## src/rtl/led_pattern_seq_if.sv

```systemverilog
// Control/status bundle for the LED pattern sequencer: mode inputs from the
// mode multiplexer and the registered LED drive back to it.
interface led_pattern_seq_if #(
  parameter int N_LEDS = 18
);
  logic              ENABLE;
  logic              AUTO;
  logic [2:0]        SEL;
  logic [N_LEDS-1:0] LED;
  logic [2:0]        PAT;
  logic              PAT_DONE;

  modport master (output ENABLE, AUTO, SEL, input LED, PAT, PAT_DONE);
  modport slave  (input ENABLE, AUTO, SEL, output LED, PAT, PAT_DONE);
endinterface

```

## src/rtl/led_pattern_seq.sv

```systemverilog
// Width-generic LED pattern sequencer: six patterns, manual or auto-cycled,
// with pattern changes applied only at a period boundary.
module led_pattern_seq #(
  parameter int N_LEDS = 18,
  parameter int DIV    = 1,
  parameter int REPEAT = 2
) (
  input logic               PULSE,
  input logic               RESET_N,
  led_pattern_seq_if.slave  bus
);

  localparam int SW = $clog2(N_LEDS + 1);
  localparam int DW = (DIV > 1) ? $clog2(DIV) : 1;
  localparam int RW = (REPEAT > 1) ? $clog2(REPEAT) : 1;
  localparam logic [DW-1:0] DIV_LAST = DW'(DIV - 1);
  localparam logic [RW-1:0] REP_LAST = RW'(REPEAT - 1);

  typedef enum logic [2:0] {
    PAT_WALK_UP   = 3'd0,
    PAT_WALK_DOWN = 3'd1,
    PAT_FILL      = 3'd2,
    PAT_DRAIN     = 3'd3,
    PAT_BLINK     = 3'd4,
    PAT_ALT       = 3'd5
  } pat_e;

  pat_e              pat_q, pat_d;
  logic [SW-1:0]     step_q, step_d;
  logic [DW-1:0]     div_q, div_d;
  logic [RW-1:0]     rep_q, rep_d;
  logic [N_LEDS-1:0] led_q, led_d;
  logic              done_q, done_d;
  logic              advance;

  // Index of the final step of each pattern's period.
  function automatic logic [SW-1:0] last_step(pat_e p);
    case (p)
      PAT_WALK_UP, PAT_WALK_DOWN: return SW'(N_LEDS - 1);
      PAT_FILL, PAT_DRAIN:        return SW'(N_LEDS);
      default:                    return SW'(1);
    endcase
  endfunction

  function automatic logic [N_LEDS-1:0] pattern(pat_e p, logic [SW-1:0] k);
    logic [N_LEDS-1:0] v;
    v = '0;
    for (int i = 0; i < N_LEDS; i++) begin
      case (p)
        PAT_WALK_UP:   v[i] = (i == int'(k));
        PAT_WALK_DOWN: v[i] = (i == N_LEDS - 1 - int'(k));
        PAT_FILL:      v[i] = (i < int'(k));
        PAT_DRAIN:     v[i] = (i < N_LEDS - int'(k));
        PAT_BLINK:     v[i] = (k == '0);
        PAT_ALT:       v[i] = (i[0] == k[0]);
        default:       v[i] = 1'b0;
      endcase
    end
    return v;
  endfunction

  // NOTE: every always_comb output gets a default first, so no path through
  // the branches can leave a signal unassigned and infer a latch.
  always_comb begin
    div_d   = div_q;
    step_d  = step_q;
    pat_d   = pat_q;
    rep_d   = rep_q;
    done_d  = 1'b0;
    advance = 1'b0;

    if (bus.ENABLE) begin
      if (div_q == DIV_LAST) begin
        div_d   = '0;
        advance = 1'b1;
      end else begin
        div_d = div_q + 1'b1;
      end
    end

    if (advance) begin
      if (step_q == last_step(pat_q)) begin
        // Boundary: the only point where SEL and AUTO are looked at.
        done_d = 1'b1;
        step_d = '0;
        if (!bus.AUTO) begin
          if (bus.SEL <= 3'd5) pat_d = pat_e'(bus.SEL);
          rep_d = '0;
        end else if (rep_q == REP_LAST) begin
          pat_d = (pat_q == PAT_ALT) ? PAT_WALK_UP : pat_e'(pat_q + 3'd1);
          rep_d = '0;
        end else begin
          rep_d = rep_q + 1'b1;
        end
      end else begin
        step_d = step_q + 1'b1;
      end
    end

    // LED is registered from next state so it always matches PAT/STEP.
    led_d = pattern(pat_d, step_d);
  end

  // NOTE: sequential state uses non-blocking assignments so every register
  // samples pre-edge values regardless of statement order.
  always_ff @(posedge PULSE or negedge RESET_N) begin
    if (!RESET_N) begin
      pat_q  <= PAT_WALK_UP;
      step_q <= '0;
      div_q  <= '0;
      rep_q  <= '0;
      led_q  <= N_LEDS'(1);
      done_q <= 1'b0;
    end else begin
      pat_q  <= pat_d;
      step_q <= step_d;
      div_q  <= div_d;
      rep_q  <= rep_d;
      led_q  <= led_d;
      done_q <= done_d;
    end
  end

  assign bus.LED      = led_q;
  assign bus.PAT      = pat_q;
  assign bus.PAT_DONE = done_q;

endmodule

```

## src/flat_wrapper.sv

```systemverilog
// flat-port wrapper written by rule: the top's interface ports become plain ports
module led_pattern_seq_flat 
#(
  parameter int N_LEDS = 18,
  parameter int DIV    = 1,
  parameter int REPEAT = 2
)
  (PULSE, RESET_N, bus_ENABLE, bus_AUTO, bus_SEL, bus_LED, bus_PAT, bus_PAT_DONE);
  led_pattern_seq_if #(.N_LEDS(N_LEDS)) bus_i ();
  input logic PULSE;
  input logic RESET_N;
  input wire logic [$bits(bus_i.ENABLE)-1:0] bus_ENABLE;
  input wire logic [$bits(bus_i.AUTO)-1:0] bus_AUTO;
  input wire logic [$bits(bus_i.SEL)-1:0] bus_SEL;
  output wire logic [$bits(bus_i.LED)-1:0] bus_LED;
  output wire logic [$bits(bus_i.PAT)-1:0] bus_PAT;
  output wire logic [$bits(bus_i.PAT_DONE)-1:0] bus_PAT_DONE;
  assign bus_i.ENABLE = bus_ENABLE;
  assign bus_i.AUTO = bus_AUTO;
  assign bus_i.SEL = bus_SEL;
  assign bus_LED = bus_i.LED;
  assign bus_PAT = bus_i.PAT;
  assign bus_PAT_DONE = bus_i.PAT_DONE;
  led_pattern_seq #(.N_LEDS(N_LEDS), .DIV(DIV), .REPEAT(REPEAT)) u_core (.PULSE(PULSE), .RESET_N(RESET_N), .bus(bus_i));
endmodule
```

## config.mk

```make
export PLATFORM = ihp-sg13g2
export DESIGN_NAME = led_pattern_seq_flat
export DESIGN_NICKNAME = d
export VERILOG_FILES = /design/src/rtl/led_pattern_seq_if.sv /design/src/rtl/led_pattern_seq.sv /design/src/flat_wrapper.sv
export SDC_FILE = /design/constraint.sdc
export NUM_CORES = 1
export LEC_CHECK = 0
export BUFFER_PORTS_ARGS = -buffer_cell sg13g2_buf_4
export CAP_MARGIN = 30
export CORE_MARGIN = 18
export CORE_UTILIZATION = 42
export DETAILED_ROUTE_END_ITERATION = 12
export GPL_ROUTABILITY_DRIVEN = 0
export PLACE_DENSITY = 0.56
export REMOVE_ABC_BUFFERS = 1
export SYNTH_ARGS = -nofsm -noshare
export SYNTH_HDL_FRONTEND = slang
export SYNTH_SLANG_ARGS = --single-unit
```

## constraint.sdc

```tcl
create_clock -name PULSE -period 2.4 [get_ports PULSE]
set_clock_uncertainty 0.2 [all_clocks]
set_input_delay 0.48 -clock PULSE [delete_from_list [all_inputs] [get_ports PULSE]]
set_output_delay 0.48 -clock PULSE [all_outputs]
set_load 0.005 [all_outputs]
```

==> results.cfg <==
[timing]
setup_viol = 0
finalCritPeriodShare_pct = 92.9
min_period_ns = 2.23
tightest_slew_ns = 0.542
finalHoldViolations = 0
slew_violations = 0
drv_fanout = 0
rsz0062_at_grt = false
fin_tns_setup_ns = 0
maxSlewHeadroom_pct = 78.4
fmax_ghz = 0.449

[setup_path]
path_max_fanout = 7
cp-startpoint = u_core.bus.PAT[1]$_DFF_PN0_
start_kind = register
critPathArrivalTime_ns = 2.10
cp.required_ns = 2.27
end_kind = register
r2r_start = u_core.bus.PAT[1]$_DFF_PN0_
crit_type = register to register

[clocking]
postCtsSetupRepairBufs = 0
postCtsHoldBufs = 0
insertion_delay_ns = 0.20
cts.clk_slew.worst_paths_ns = 0.06
clock-sinks = 28
htree_levels = 2
clock-root-buffer = buf_4
cts_buffers = 5
cts_resized = 0
ctsLongestPathBuffers = 2
cts_tree = built

[die]
num_rows = 26
die_h_um = 137
num_io_pins = 29
tap_cells = 0
die_area_sq_um = 18700
initial_core_util_pct = 43.3
coreArea_sq_um = 9860
dieWidth_um = 137

[layout]
multi_input_area_sq_um = 2630
utilization_pct = 49.1
area_delta_synth_final_pct = 13.4
regArea_sq_um = 1370
drive_above_1_share_pct = 11.3
diodes = 0
layout.nets = 382
final_area_sq_um = 4840
fill_cells = 624

[hold_path]
hp-start = u_core.rep_q$_DFFE_PN0P_
min_path_type = register to register

[logic_synthesis]
synth_comb_area_leader = simple AND/OR/NAND/NOR gates
synth_top_area_cell = dfrbpq_1
ys_seq_elements = 28
synth_top_area_share_pct = 32.1
synth_area_sq_um = 4270
syn_inst = 320
synth_xor_area_share_pct = 2.04
synth-simple-area-share_pct = 34.4
synthDistinctLibCells = 33
synth-main-ff-cell = dfrbpq_1
synth-compound-area-share_pct = 21.8
yosysWarningCount = 1
synth_seq_area_share_pct = 32.1
synth_area_leaders = dfrbpq_1, o21ai_1, a21oi_1, nand3_1, a22oi_1
syn_avg_cell_area_sq_um = 13.3
synthMuxAreaShare_pct = 3.40

[grt]
grt_max_degree = 9
grt_antenna_before_repair = 0
overflow = 0
grt_pass1_vias = 2723
grt_usage_pct = 7.62
grt_first_pass_wirelength_um = 16700

[route]
antenna_left = 0
drt_pass1_iterations = 4
drc = 0
wl_per_cell_um = 27.6
drt-total-wl_um = 10300
via_count = 2600
via_per_inst = 6.97
drtIter0Drc = 169

[placement]
numPortBuffers = 28
dpl-instance-area_sq_um = 4770
dpl.hpwl_um = 8270

[power]
p_leak_nw = 330
powerDensity_nw_per_um2 = 564
ir_drop_mv = 3.34

[outcome]
status = completed

[flow_run]
cap_violations = 0
[Yosys cell counts, types with 5 or more instances]
cell type / n
o21ai_1: 31
a221oi_1: 7
mux2_1: 8
and3_1: 6
a21oi_1: 28
nand4_1: 13
nand2_1: 18
dfrbpq_1: 28
or3_1: 7
buf_1: 13
nor2b_1: 12
nor2_1: 21
a21o_1: 9
inv_1: 11
nor4_1: 5
a22oi_1: 15
and2_1: 16
nand3_1: 19
nor3_1: 12
nand2b_1: 9
[final cells by class]
cell class | instances | share of cell area (%)
Sequential cell | 28 | 28.3
Clock buffer | 5 | 1.50
Timing Repair Buffer | 67 | 14.3
Inverter | 13 | 1.54
Multi-Input combinational cell | 260 | 54.3
[cell families after synthesis]
family                 count (synthesis)
AO/OA/AOI/OAI                         91
XOR/XNOR                               6
buffers and inverters                 32
flip-flops                            28
multiplexers                           8
AND/OR/NAND/NOR                      155
[where the power goes]
| group | internal, mW | switching, mW |
|---|---|---|
| clock | 0.0772 | 0.0950 |
| sequential | 0.907 | 0.0844 |
| combinational | 0.668 | 0.898 |
| total | 1.65 | 1.08 |
[placed cells by master (no fill, tap or decap), types with 4 or more instances in the layout]
cell type / instances
a21o_1: 9
xnor2_1: 4
nor3_1: 12
or2_1: 4
inv_1: 11
a221oi_1: 7
nor4_1: 5
a21oi_1: 28
dfrbpq_1: 28
and2_1: 16
o21ai_1: 31
or3_1: 7
nand3_1: 19
nand2b_1: 9
nor2_1: 21
a22oi_1: 15
buf_4: 33
buf_1: 37
nand4_1: 13
nand2_1: 18
and3_1: 6
nor2b_1: 12
mux2_1: 8
[worst max-delay path, cell delays in order, from the launching register on]
cell	delay (ns)
dfrbpq_1	0.27
nand2b_1	0.16
mux2_1	0.24
nand2_2	0.13
nand2_2	0.10
inv_1	0.14
or4_1	0.28
a221oi_1	0.38
or3_1	0.22
[metrics by stage]
step                      power, mW  setup WS [ns]  hold WS (ns)  cells
final                          2.73          0.171         0.169    373
after detailed placement       2.54          0.127         0.150    368
after global placement         2.57          0.158         0.153    368
after CTS                      2.73          0.217         0.160    373
after floorplan                1.98          0.338        0.0875    301
after global routing           2.94         0.0334         0.181    373
[worst paths after layout]
check	slack [ns]	end	cells past startpoint
min in group asynchronous	0.28	u_core.bus.PAT_DONE$_DFF_PN0_	1
worst max register to register	0.17	u_core.bus.LED[16]$_DFF_PN0_	8
worst max-delay path	0.17	u_core.bus.LED[16]$_DFF_PN0_	8
worst min register to register	0.17	u_core.rep_q$_DFFE_PN0P_	2
worst min-delay path	0.17	u_core.rep_q$_DFFE_PN0P_	2
max in group asynchronous	1.39	u_core.bus.LED[10]$_DFF_PN0_	2
[layer usage]
| metal | global-route usage, % | wire length (um) | vias to the layer above |
|---|---|---|---|
| Metal5 | 0 | 0 | - |
| Metal4 | 0 | 522 | 0 |
| Metal3 | 11.9 | 4640 | 86 |
| Metal2 | 19.6 | 5130 | 1220 |
| Metal1 | - | - | 1294 |
[sequential cells by signal (all words and copies together), names as in the netlist]
register	flops
u_core.bus.PAT_DONE	1
u_core.step_q	5
u_core.rep_q	1
u_core.bus.LED	18
u_core.bus.PAT	3
Note: power is estimated with default switching activity, not from simulation.
